$ cat src/rtl/gpu_pkg.sv
// Encodings and default widths shared between the core scheduler and the units
// that key off core_state (PC/NZP, ALU, LSU).
package gpu_pkg;

  localparam int THREADS_DEFAULT = 4;
  localparam int PC_W_DEFAULT    = 8;
  localparam int INSTR_W_DEFAULT = 16;

  typedef enum logic [2:0] {
    CORE_IDLE    = 3'b000,
    CORE_FETCH   = 3'b001,
    CORE_DECODE  = 3'b010,
    CORE_REQUEST = 3'b011,
    CORE_WAIT    = 3'b100,
    CORE_EXECUTE = 3'b101,
    CORE_UPDATE  = 3'b110,
    CORE_DONE    = 3'b111
  } core_state_e;

  typedef enum logic [1:0] {
    LSU_IDLE       = 2'b00,
    LSU_REQUESTING = 2'b01,
    LSU_WAITING    = 2'b10,
    LSU_DONE       = 2'b11
  } lsu_state_e;

  // An LSU holds the core in WAIT only while its transaction is in flight.
  function automatic logic lsu_busy(input logic [1:0] state);
    return (state == LSU_REQUESTING) || (state == LSU_WAITING);
  endfunction

endpackage

$ cat src/rtl/core_scheduler_if.sv
// Program-memory fetch handshake between a core and its instruction memory.
interface core_scheduler_if #(
  parameter int PC_W    = gpu_pkg::PC_W_DEFAULT,
  parameter int INSTR_W = gpu_pkg::INSTR_W_DEFAULT
);

  logic               mem_read_valid;
  logic [PC_W-1:0]    mem_read_address;
  logic               mem_read_ready;
  logic [INSTR_W-1:0] mem_read_data;

  modport master (
    output mem_read_valid,
    output mem_read_address,
    input  mem_read_ready,
    input  mem_read_data
  );

  modport slave (
    input  mem_read_valid,
    input  mem_read_address,
    output mem_read_ready,
    output mem_read_data
  );

endinterface

$ cat src/rtl/core_fetcher.sv
// FETCH handshake and the shared instruction register; fetch_done pulses on the
// edge that captures the instruction.
module core_fetcher
  import gpu_pkg::*;
#(
  parameter int PC_W    = PC_W_DEFAULT,
  parameter int INSTR_W = INSTR_W_DEFAULT
) (
  input  logic               clk,
  input  logic               reset,
  input  core_state_e        core_state,
  input  logic [PC_W-1:0]    current_pc,
  core_scheduler_if.master   mem,
  output logic [INSTR_W-1:0] instruction,
  output logic               fetch_done
);

  logic               w_fetching;
  logic [INSTR_W-1:0] r_instruction;

  // Decoded straight from the state register so the request never glitches.
  assign w_fetching           = (core_state == CORE_FETCH);
  assign mem.mem_read_valid   = w_fetching;
  assign mem.mem_read_address = current_pc;
  assign fetch_done           = w_fetching && mem.mem_read_ready;

  // NOTE: this is a single architectural register, not a memory array, so it
  // takes a reset value; storage arrays are left unreset to stay in RAM macros.
  always_ff @(posedge clk) begin
    if (reset) begin
      r_instruction <= '0;
    end else if (fetch_done) begin
      r_instruction <= mem.mem_read_data;
    end
  end

  assign instruction = r_instruction;

endmodule

$ cat src/rtl/core_scheduler.sv
// Per-core control FSM: walks each instruction through FETCH..UPDATE, gates on
// active LSUs in WAIT and commits thread 0's next PC.
module core_scheduler
  import gpu_pkg::*;
#(
  parameter int THREADS = THREADS_DEFAULT,
  parameter int PC_W    = PC_W_DEFAULT,
  parameter int INSTR_W = INSTR_W_DEFAULT
) (
  input  logic                      clk,
  input  logic                      reset,
  input  logic                      start,
  input  logic [$clog2(THREADS):0]  thread_count,
  core_scheduler_if.master          mem,
  output logic [INSTR_W-1:0]        instruction,
  input  logic                      decoded_ret,
  input  logic [2*THREADS-1:0]      lsu_state,
  input  logic [PC_W*THREADS-1:0]   next_pc,
  output logic [PC_W-1:0]           current_pc,
  output logic [2:0]                core_state,
  output logic                      done
);

  localparam int TC_W = $clog2(THREADS) + 1;

  core_state_e     r_state, w_state_next;
  logic [PC_W-1:0] r_pc, w_pc_next;
  logic            r_done, w_done_next;
  logic            w_fetch_done;
  logic            w_lsu_busy;

  core_fetcher #(
    .PC_W    (PC_W),
    .INSTR_W (INSTR_W)
  ) u_fetcher (
    .clk         (clk),
    .reset       (reset),
    .core_state  (r_state),
    .current_pc  (r_pc),
    .mem         (mem),
    .instruction (instruction),
    .fetch_done  (w_fetch_done)
  );

  // NOTE: every signal written here gets its default first, so no path through
  // the block can leave a value held and infer a latch.
  always_comb begin
    w_lsu_busy = 1'b0;
    for (int i = 0; i < THREADS; i++) begin
      if ((TC_W'(i) < thread_count) && lsu_busy(lsu_state[2*i +: 2])) begin
        w_lsu_busy = 1'b1;
      end
    end
  end

  always_comb begin
    w_state_next = r_state;
    w_pc_next    = r_pc;
    w_done_next  = r_done;
    case (r_state)
      CORE_IDLE:    if (start) w_state_next = CORE_FETCH;
      CORE_FETCH:   if (w_fetch_done) w_state_next = CORE_DECODE;
      CORE_DECODE:  w_state_next = CORE_REQUEST;
      CORE_REQUEST: w_state_next = CORE_WAIT;
      CORE_WAIT:    if (!w_lsu_busy) w_state_next = CORE_EXECUTE;
      CORE_EXECUTE: w_state_next = CORE_UPDATE;
      CORE_UPDATE: begin
        if (decoded_ret) begin
          w_state_next = CORE_DONE;
          w_done_next  = 1'b1;
        end else begin
          // Divergence is unsupported; thread 0 speaks for the whole core.
          w_pc_next    = next_pc[PC_W-1:0];
          w_state_next = CORE_FETCH;
        end
      end
      CORE_DONE:    w_state_next = CORE_DONE;
      default:      w_state_next = CORE_IDLE;
    endcase
  end

  // NOTE: non-blocking assignments so every register samples pre-edge values,
  // independent of statement order or of other always_ff blocks.
  always_ff @(posedge clk) begin
    if (reset) begin
      r_state <= CORE_IDLE;
      r_pc    <= '0;
      r_done  <= 1'b0;
    end else begin
      r_state <= w_state_next;
      r_pc    <= w_pc_next;
      r_done  <= w_done_next;
    end
  end

  if (THREADS > 1) begin : g_unused
    logic w_unused_next_pc;
    assign w_unused_next_pc = ^next_pc[PC_W*THREADS-1:PC_W];
  end

  assign core_state = r_state;
  assign current_pc = r_pc;
  assign done       = r_done;

endmodule

$ cat src/flat_wrapper.sv
// flat-port wrapper written by rule: the top's interface ports become plain ports
module core_scheduler_flat import gpu_pkg::*;
#(
  parameter int THREADS = THREADS_DEFAULT,
  parameter int PC_W    = PC_W_DEFAULT,
  parameter int INSTR_W = INSTR_W_DEFAULT
)
  (clk, reset, start, thread_count, instruction, decoded_ret, lsu_state, next_pc, current_pc, core_state, done, mem_mem_read_valid, mem_mem_read_address, mem_mem_read_ready, mem_mem_read_data);
  core_scheduler_if #(.PC_W(PC_W), .INSTR_W(INSTR_W)) mem_i ();
  input  logic clk;
  input  logic reset;
  input  logic start;
  input  logic [$clog2(THREADS):0] thread_count;
  output logic [INSTR_W-1:0] instruction;
  input  logic decoded_ret;
  input  logic [2*THREADS-1:0] lsu_state;
  input  logic [PC_W*THREADS-1:0] next_pc;
  output logic [PC_W-1:0] current_pc;
  output logic [2:0] core_state;
  output logic done;
  output wire logic [$bits(mem_i.mem_read_valid)-1:0] mem_mem_read_valid;
  output wire logic [$bits(mem_i.mem_read_address)-1:0] mem_mem_read_address;
  input wire logic [$bits(mem_i.mem_read_ready)-1:0] mem_mem_read_ready;
  input wire logic [$bits(mem_i.mem_read_data)-1:0] mem_mem_read_data;
  assign mem_mem_read_valid = mem_i.mem_read_valid;
  assign mem_mem_read_address = mem_i.mem_read_address;
  assign mem_i.mem_read_ready = mem_mem_read_ready;
  assign mem_i.mem_read_data = mem_mem_read_data;
  core_scheduler #(.THREADS(THREADS), .PC_W(PC_W), .INSTR_W(INSTR_W)) u_core (.clk(clk), .reset(reset), .start(start), .thread_count(thread_count), .mem(mem_i), .instruction(instruction), .decoded_ret(decoded_ret), .lsu_state(lsu_state), .next_pc(next_pc), .current_pc(current_pc), .core_state(core_state), .done(done));
endmodule
$ cat config.mk
export PLATFORM = ihp-sg13g2
export DESIGN_NAME = core_scheduler_flat
export DESIGN_NICKNAME = d
export VERILOG_FILES = /design/src/rtl/gpu_pkg.sv /design/src/rtl/core_scheduler_if.sv /design/src/rtl/core_fetcher.sv /design/src/rtl/core_scheduler.sv /design/src/flat_wrapper.sv
export SDC_FILE = /design/constraint.sdc
export NUM_CORES = 1
export LEC_CHECK = 0
export BUFFER_PORTS_ARGS = -buffer_cell sg13g2_buf_2
export CORE_ASPECT_RATIO = 1.25
export CORE_MARGIN = 17
export CORE_UTILIZATION = 48
export DETAILED_ROUTE_END_ITERATION = 10
export PLACE_DENSITY = 0.87
export RECOVER_POWER = 50
export SLEW_MARGIN = 20
export SYNTH_ARGS = -nofsm -noshare
export SYNTH_HDL_FRONTEND = slang
export SYNTH_SLANG_ARGS = --single-unit
$ cat constraint.sdc
create_clock -name clk -period 2.26 [get_ports clk]
set_input_delay 0.339 -clock clk [delete_from_list [all_inputs] [get_ports clk]]
set_output_delay 0.339 -clock clk [all_outputs]
set_load 0.01 [all_outputs]
==> out/metrics.csv, run 1 <==
metric,value,unit
power.density,293,nW/µm²
period_share,55.6,%
seqPwrFrac,71.0,%
overflow,0,
die_area,11700,µm²
drv_cap,0,
finalHoldViolations,0,
ys_types,27,
synth_comb_area_leader,simple AND/OR/NAND/NOR gates,
avgSynthCellArea,17.1,µm²
cts_root_buf,buf_4,
startpoint,u_core.core_state[2],
yosys-top-cells-area,"dfrbpq_1 52%, nand2_1 8.5%, a21oi_1 5.9%",
numCtsBuffers,5,
hold_path.startpoint,u_core.done,
cts_tree,done,
setup_violations,0,
clk_pin_slew_worst_paths,0.05,ns
firstDrtPassIters,4,
synth_top_area_share,52.1,%
hold_buffers,0,
clk_path_buf_depth,2,
p_int,0.825,mW
nets,321,
synth_area,2630,µm²
p_total,0.990,mW
clock_sinks,28,
h-tree-depth,2,
ir_drop,5.86,mV
grt_pass1_wl,8.21,mm
crit_path_cell_trace,nand2_1 > nor3_1 > buf_1 > buf_1 > nand2_1 > a21oi_1,
synth-seq-area-share,52.1,%
utilization,64.8,%
synth_most_common_cell,nand2_1,
r2r-start,u_core.core_state[2],
via_per_inst,4.71,
hold_path_depth,2,
postCtsSetupRepairBufs,0,
die_y,117,µm
place.gp.congestion,0.487,
synth_largest_area_cell,dfrbpq_1,
start_kind,flip-flop,
core_area,5220,µm²
rows,21,
pin_count,101,
setup_tns,0,ns
arrival,1.32,ns
num_vias,1201,
grt_max_degree,9,
portBuffers,76,
synth-compound-area-share,13.4,%
crit_fanout,8,
synth.mux.area_fraction,0,%
rsz0062_at_grt,false,
tightest_slew,0.240,ns
wl,5.39,mm
first_iter_violations,59,
swShare,16.7,%
ys_warn_count,1,
clkPwrFrac,18.0,%
max_stage_delay,0.26,ns
power_frac_comb,11.0,%
slowest_stage,dfrbpq_1,
grt_usage,6.34,%
fmax,796,MHz
synth_commonest_cells,"31 x nand2_1, 28 x dfrbpq_1, 17 x a21oi_1",
grt_pass1_vias,1289,
crit_path_end_kind,flip-flop,
ys_ff_latch,28,
antenna_found_initial,0,
p_leak,125,nW
drive_above_1_share,29.0,%
cts_resized,0,
detail_route.wl_per_cell,21.1,µm
ff2ff_path_depth,6,
start_util,50.5,%
drv_fanout,0,
clock_latency,0.19,ns
ant_nets,0,
slew_violations,0,
period_needed,1.26,ns
area_growth,28.3,%
power_switching,0.165,mW
hold_path.class,reg2reg,
hpwl,4.62,mm
dieWidth,100,µm
fin_skew,0.00208,ns
relSlewSlack,90.4,%
antenna_cells,0,
synth-simple-area-share,23.5,%
num_tap_cells,0,
status,"complete, no violations",
critPathKind,reg2reg,
drc,0,
fin_hold_ws,0.286,ns
synth-xor-area-share,2.20,%
synth_cells,154,
synthFlopType,dfrbpq_1,
required,2.33,ns
kinds of logic (layout without fill, tap and decap cells):
logic type                after synthesis  in the layout
xor gates and xnor gates                4              4
buffers and inverters                  18             92
DFF                                    28             28
AOI/OAI and AO/OA                      32             32
and+or+nand+nor                        71             71
other                                   1             28
routing by layer:
layer   part of all wire (%)  wire, µm  GRT usage [%]
Metal3                    42      2280           9.42
Metal2                    58      3100           16.6
Metal5                     0         0              0
Metal4                     0         0              0
worst paths after layout:
check                          to  slack [ns]
max reg2reg  u_core.current_pc[5]        1.00
max          u_core.current_pc[5]        1.00
min                   u_core.done        0.29
min reg2reg           u_core.done        0.29
stage by stage:
step | cell area (µm²) | worst slack (ns) | instances
final | 3380 | 1.00 | 255
after floorplan | 2830 | 1.34 | 181
after global routing | 3380 | 0.869 | 255
after CTS | 3440 | 1.09 | 255
after global placement | 3370 | 1.08 | 250
after detailed placement | 3370 | 1.05 | 250
worst max-delay path, delay by kind of cell (launching register included):
kind,cells,cell delay [ns]
AO/OA/AOI/OAI,1,0.08
AND/OR/NAND/NOR,3,0.44
flip-flops,1,0.26
buffers and inverters,2,0.35
layout make-up:
cell class	instances	area [µm²]
Inverter	1	5.44
Fill cell	304	1840
Tie cell	28	203
Timing Repair Buffer	86	709
Sequential cell	28	1370
Multi-Input combinational cell	107	1020
Clock buffer	5	72.6
registers in the layout, indices dropped and copies added (netlist names):
name,flops
u_core.u_fetcher.instruction,16
u_core.current_pc,8
u_core.core_state,3
u_core.done,1
cell usage in the layout (no fill, tap or decap), drive strengths merged, types with 2 or more instances in the layout:
master  Yosys  layout
a21oi      27      27
and2        4       4
buf        17      91
dfrbpq     28      28
nand2      43      43
nand2b     11      11
nand3       2       2
nor2        4       4
nor3        3       3
o21ai       3       3
tiehi       1      28
xor2        4       4
power by group through the flow:
stage               Combinational (mW)  Sequential [mW]  Clock [mW]
floorplan                       0.0701            0.715           0
global placement                 0.111            0.711           0
detailed placement               0.113            0.712           0
CTS                              0.113            0.703       0.183
global route                     0.122            0.703       0.201
finish                           0.109            0.703       0.179
No activity file was read; power rests on OpenSTA's default activity.
==> inputs of run 2 (changes only) <==
--- a/config.mk
+++ b/config.mk
@@ -8,9 +8,9 @@
 export BUFFER_PORTS_ARGS = -buffer_cell sg13g2_buf_2
 export CORE_ASPECT_RATIO = 1.25
 export CORE_MARGIN = 17
-export CORE_UTILIZATION = 48
+export CORE_UTILIZATION = 40
 export DETAILED_ROUTE_END_ITERATION = 10
-export PLACE_DENSITY = 0.87
+export PLACE_DENSITY = 0.77
 export RECOVER_POWER = 50
 export SLEW_MARGIN = 20
 export SYNTH_ARGS = -nofsm -noshare
==> constraint.sdc (replaced) <==
create_clock -name clk -period 1.1 [get_ports clk]
set_input_delay 0.165 -clock clk [delete_from_list [all_inputs] [get_ports clk]]
set_output_delay 0.165 -clock clk [all_outputs]
set_load 0.01 [all_outputs]
==> run 2 against run 1 <==
Effect of this change:
- non-clock buffer count increased by 4
- die area increased by 13%
- flip-flop and latch count unchanged
- largest power group unchanged
==> out/metrics.csv, run 2 (synthesis results as in run 1) <==
metric,value,unit,change
area.sequential,1370,µm²,unchanged
status,"complete, no violations",,
crit_path_end_kind,flip-flop,,
pin_count,101,,unchanged
power.density,594,nW/µm²,+100%
via_per_inst,4.60,,-2.3%
clk_path_buf_depth,2,,unchanged
fin_skew,0.00588,ns,+0.00380 ns
drv_cap,0,,unchanged
setup_tns,0,ns,unchanged
period_share,88.6,%,+33 points
max_stage_delay,0.23,ns,-0.03 ns
critPathKind,reg2reg,,
hpwl,4.61,mm,-0.27%
place.gp.congestion,0.506,,+4.0%
ant_nets,0,,unchanged
wl,5.30,mm,-1.6%
period_needed,0.975,ns,-0.280 ns
placed_area,3420,µm²,+1.5%
grt_max_degree,9,,unchanged
p_leak,188,nW,+51%
rsz0062_at_grt,false,,
hold_path.startpoint,mem_mem_read_data[12],,
portBuffers,76,,unchanged
cp_num_buf_inv,1,,-1
firstDrtPassIters,4,,unchanged
cts_root_buf,buf_4,,
h-tree-depth,2,,unchanged
finalInstanceArea,3440,µm²,+1.8%
overflow,0,,unchanged
drive_above_1_share,30.5,%,+1.5 points
die_y,125,µm,+6.8%
hold_path.class,in2reg,,
antenna_found_initial,0,,unchanged
final_common_cell,buf_2,,
cts_tree,done,,
rows,23,,+9.5%
finalHoldViolations,0,,unchanged
clk_pin_slew_worst_paths,0.05,ns,about the same
startpoint,u_core.core_state[2],,
start_kind,flip-flop,,
crit_path_cell_trace,nor2_2 > and3_1 > buf_4 > nand2_2 > a21oi_2,,
setup_violations,0,,unchanged
dieWidth,107,µm,+6.3%
area_growth,30.6,%,
postCtsSetupRepairBufs,0,,unchanged
ir_drop,7.75,mV,+32%
fmax,1030,MHz,+29%
nFillCells,383,,+26%
numCtsBuffers,5,,unchanged
slew_violations,0,,unchanged
hold_buffers,0,,unchanged
clock_latency,0.19,ns,about the same
multi_input_area,1030,µm²,+1.1%
path_delay_family,simple AND/OR/NAND/NOR gates,,
grt_pass1_wl,7.82,mm,-4.7%
r2r-start,u_core.core_state[2],,
num_tap_cells,0,,unchanged
num_vias,1192,,-0.75%
core_area,6260,µm²,+20%
final_cell_mix,"47 x buf_2, 40 x buf_1, 31 x nand2_1",,
relSlewSlack,91.2,%,+0.79 points
slowest_stage,and3_1,,
drc,0,,unchanged
die_area,13300,µm²,+13%
start_util,42.1,%,-8.4 points
arrival,1.04,ns,-0.28 ns
largest_reg_flops,16,,unchanged
tightest_slew,0.221,ns,-0.0199 ns
nets,325,,+1.2%
drv_fanout,0,,unchanged
crit_fanout,8,,unchanged
detail_route.wl_per_cell,20.5,µm,-3.1%
required,1.16,ns,-1.17 ns
grt_usage,5.47,%,-0.87 points
antenna_cells,0,,unchanged
first_iter_violations,55,,-6.8%
clock_sinks,28,,unchanged
grt_pass1_vias,1222,,-5.2%
run 2: path summary, 6_finish.rpt:
path                            depth (start not counted)  slack (ns)                                to
worst min register to register                          2        0.30   u_core.u_fetcher.instruction[2]
worst max register to register                          5        0.12  u_core.u_fetcher.instruction[14]
worst min-delay path                                    3        0.13  u_core.u_fetcher.instruction[12]
worst max-delay path                                    5        0.12  u_core.u_fetcher.instruction[14]
run 2: per-layer routing:
metal	wire (µm)	global-route usage, %	vias to the layer above
Metal1	-	-	698
Metal2	2930	14.0	488
Metal3	2320	8.41	6
Metal4	54	0	0
Metal5	0	0	-
run 2: power by group:
| group | switching, mW | internal (mW) |
|---|---|---|
| Sequential | 0.0153 | 1.43 |
| Clock | 0.197 | 0.168 |
| Combinational | 0.127 | 0.111 |
| Total | 0.340 | 1.71 |
run 2: cell type report:
cell class | count | share of cell area (%)
clock buffer | 5 | 2.11
tie | 28 | 5.90
multi-input combinational | 107 | 29.9
inverter | 1 | 0.158
timing repair buffer | 90 | 22.1
sequential | 28 | 39.9
run 2: worst reg2reg max path: cells and delay by family (launching register included):
family,cells,stage delay (ns)
AO/OA/AOI/OAI,1,0.06
buffers and inverters,1,0.17
flip-flops,1,0.21
AND/OR/NAND/NOR,3,0.41
run 2: what timing repair did:
action / in CTS / in global routing
endpoints found under the setup margin: 0 / 2
hold endpoints to repair: 0 / 0
resized for setup: 0 / 2
run 2: per-stage QoR:
stage               utilization, %  std cells  power (mW)  hold WS (ns)  setup slack, ns
global placement              54.6        254        1.70         0.276            0.143
finish                        55.0        259        2.04         0.131            0.125
detailed placement            54.6        254        1.71         0.289            0.109
CTS                           55.8        259        2.07         0.123           0.0921
floorplan                        -        181        1.61         0.264            0.231
global route                  55.0        259        2.12         0.117           0.0257
==> inputs of run 3 (changes only) <==
--- a/config.mk
+++ b/config.mk
@@ -5,14 +5,13 @@
 export SDC_FILE = /design/constraint.sdc
 export NUM_CORES = 1
 export LEC_CHECK = 0
-export BUFFER_PORTS_ARGS = -buffer_cell sg13g2_buf_2
+export BUFFER_PORTS_ARGS = -buffer_cell sg13g2_buf_1
 export CORE_ASPECT_RATIO = 1.25
 export CORE_MARGIN = 17
 export CORE_UTILIZATION = 40
 export DETAILED_ROUTE_END_ITERATION = 10
 export PLACE_DENSITY = 0.77
 export RECOVER_POWER = 50
-export SLEW_MARGIN = 20
 export SYNTH_ARGS = -nofsm -noshare
 export SYNTH_HDL_FRONTEND = slang
 export SYNTH_SLANG_ARGS = --single-unit
==> run 3 against run 2 <==
Effect of this change:
- power fell by 1.1%
- count of clock-buffer cells in the layout is the same
- flip-flop and latch count did not move
- largest power group unchanged
- worst setup slack lost 0.010 ns
- routed wire length is 3.7% lower
- critical path type unchanged
- final area is 2.7% lower
- non-clock buffer count unchanged
==> out/metrics.csv, run 3 (synthesis results as in run 1) <==
metric,value,unit,change
antenna_cells,0,,unchanged
setup_violations,0,,unchanged
portBuffers,76,,unchanged
crit_path_end_kind,flip-flop,,
swShare,16.7,%,+0.053 points
drv_fanout,0,,unchanged
setup_tns,0,ns,unchanged
required,1.17,ns,about the same
grt_pass1_vias,1241,,+1.6%
start_util,42.1,%,unchanged
overflow,0,,unchanged
cts_tree,done,,
drv_cap,0,,unchanged
area_growth,27.1,%,
ff2ff_path_depth,5,,unchanged
period_needed,0.985,ns,+0.0101 ns
power_switching,0.337,mW,-0.82%
drive_above_1_share,13.1,%,-17 points
start_kind,flip-flop,,
hold_path_depth,3,,unchanged
num_vias,1202,,+0.84%
h-tree-depth,2,,unchanged
die_y,125,µm,unchanged
nets,325,,unchanged
firstDrtPassIters,4,,unchanged
place.gp.congestion,0.507,,+0.14%
die_area,13300,µm²,unchanged
tightest_slew,0.230,ns,+0.00897 ns
wl,5.11,mm,-3.7%
slew_violations,0,,unchanged
via_per_inst,4.64,,+0.84%
final_cell_mix,"85 x buf_1, 31 x nand2_1, 28 x dfrbpq_1, 28 x tiehi, 17 x a21oi_1",,
grt_usage,5.37,%,-0.10 points
nFillCells,376,,-1.8%
fmax,1010,MHz,-1.0%
power_frac_comb,10.6,%,-1.1 points
area.sequential,1370,µm²,unchanged
crit_fanout,8,,unchanged
hpwl,4.40,mm,-4.7%
fin_skew,0.00215,ns,-0.00373 ns
ir_drop,6.24,mV,-19%
dieWidth,107,µm,unchanged
rsz0062_at_grt,false,,
antenna_found_initial,0,,unchanged
power.density,604,nW/µm²,+1.6%
finalHoldViolations,0,,unchanged
pin_count,101,,unchanged
detail_route.wl_per_cell,19.7,µm,-3.7%
rows,23,,unchanged
clock_latency,0.19,ns,about the same
cts_root_buf,buf_4,,
clock_sinks,28,,unchanged
relSlewSlack,90.8,%,-0.36 points
placed_area,3260,µm²,-4.7%
seqPwrFrac,71.4,%,+0.9 points
clk_pin_slew_worst_paths,0.05,ns,about the same
clkPwrFrac,18.0,%,about the same
multi_input_area,1030,µm²,unchanged
numCtsBuffers,5,,unchanged
p_int,1.68,mW,-1.2%
critPathKind,reg2reg,,
finalInstanceArea,3350,µm²,-2.7%
ant_nets,0,,unchanged
largest_reg_flops,16,,unchanged
clk_path_buf_depth,2,,unchanged
grt_max_degree,9,,unchanged
drc,0,,unchanged
hold_path.class,in2reg,,
final_common_cell,buf_1,,
core_area,6260,µm²,unchanged
num_tap_cells,0,,unchanged
period_share,89.6,%,+0.92 points
arrival,1.05,ns,about the same
status,"complete, no violations",,
first_iter_violations,27,,-51%
grt_pass1_wl,7.88,mm,+0.83%
p_leak,192,nW,+2.1%
run 3: cell types whose count changed in the layout (fill, tap and decap cells not counted):
cell   before  now
buf_2      47    4
buf_4       8    6
buf_1      40   85
run 3: final cells by class:
type | count | area share, %
sequential | 28 | 41.0
multi-input combinational | 107 | 30.7
timing repair buffer | 90 | 19.9
tie | 28 | 6.07
clock buffer | 5 | 2.17
inverter | 1 | 0.163
run 3: what timing repair did:
action                     CTS  global route
setup endpoints to repair    0             5
setup buffers                0             1
hold buffers                 0             0
gates resized for setup      0             1
hold endpoints to repair     0             0
run 3: stage by stage:
| step | total power [mW] | std cells | util (%) | setup slack [ns] | hold WS [ns] |
|---|---|---|---|---|---|
| after global placement | 1.67 | 253 | 52.1 | 0.0962 | 0.273 |
| after CTS | 2.04 | 258 | 53.2 | 0.0748 | 0.122 |
| final | 2.02 | 259 | 53.5 | 0.115 | 0.132 |
| after detailed placement | 1.67 | 253 | 52.1 | 0.0827 | 0.273 |
| after floorplan | 1.61 | 181 | - | 0.231 | 0.264 |
| after global routing | 2.10 | 259 | 53.5 | 0.00335 | 0.121 |
run 3: worst max-delay path, cell delays in order, from the launching register on:
cell      delay, ns
dfrbpq_1       0.24
nor2_2         0.13
and3_1         0.19
buf_2          0.17
nand2_2        0.08
a21oi_2        0.06
run 3: power groups by stage:
stage                     logic (mW)  registers [mW]  clock network (mW)
final                          0.215            1.44               0.364
after floorplan                0.144            1.47                   0
after detailed placement       0.212            1.46                   0
after global routing           0.244            1.45               0.414
after global placement         0.210            1.46                   0
after CTS                      0.213            1.44               0.380
run 3: routing by layer:
metal / part of all wire (%) / global-route usage (%) / wire (µm) / vias to the layer above
Metal2: 54 / 13.3 / 2740 / 491
Metal5: 0 / 0 / 0 / -
Metal3: 46 / 8.64 / 2340 / 10
Metal4: 0.55 / 0 / 28 / 0
Metal1: - / - / - / 701
run 3: worst paths after layout:
kind | from | endpoint | slack, ns
worst max-delay path | u_core.core_state[1] | u_core.u_fetcher.instruction[13] | 0.11
worst min-delay path | mem_mem_read_data[15] | u_core.u_fetcher.instruction[15] | 0.13
worst max register to register | u_core.core_state[1] | u_core.u_fetcher.instruction[13] | 0.11
worst min register to register | u_core.done | u_core.done | 0.29
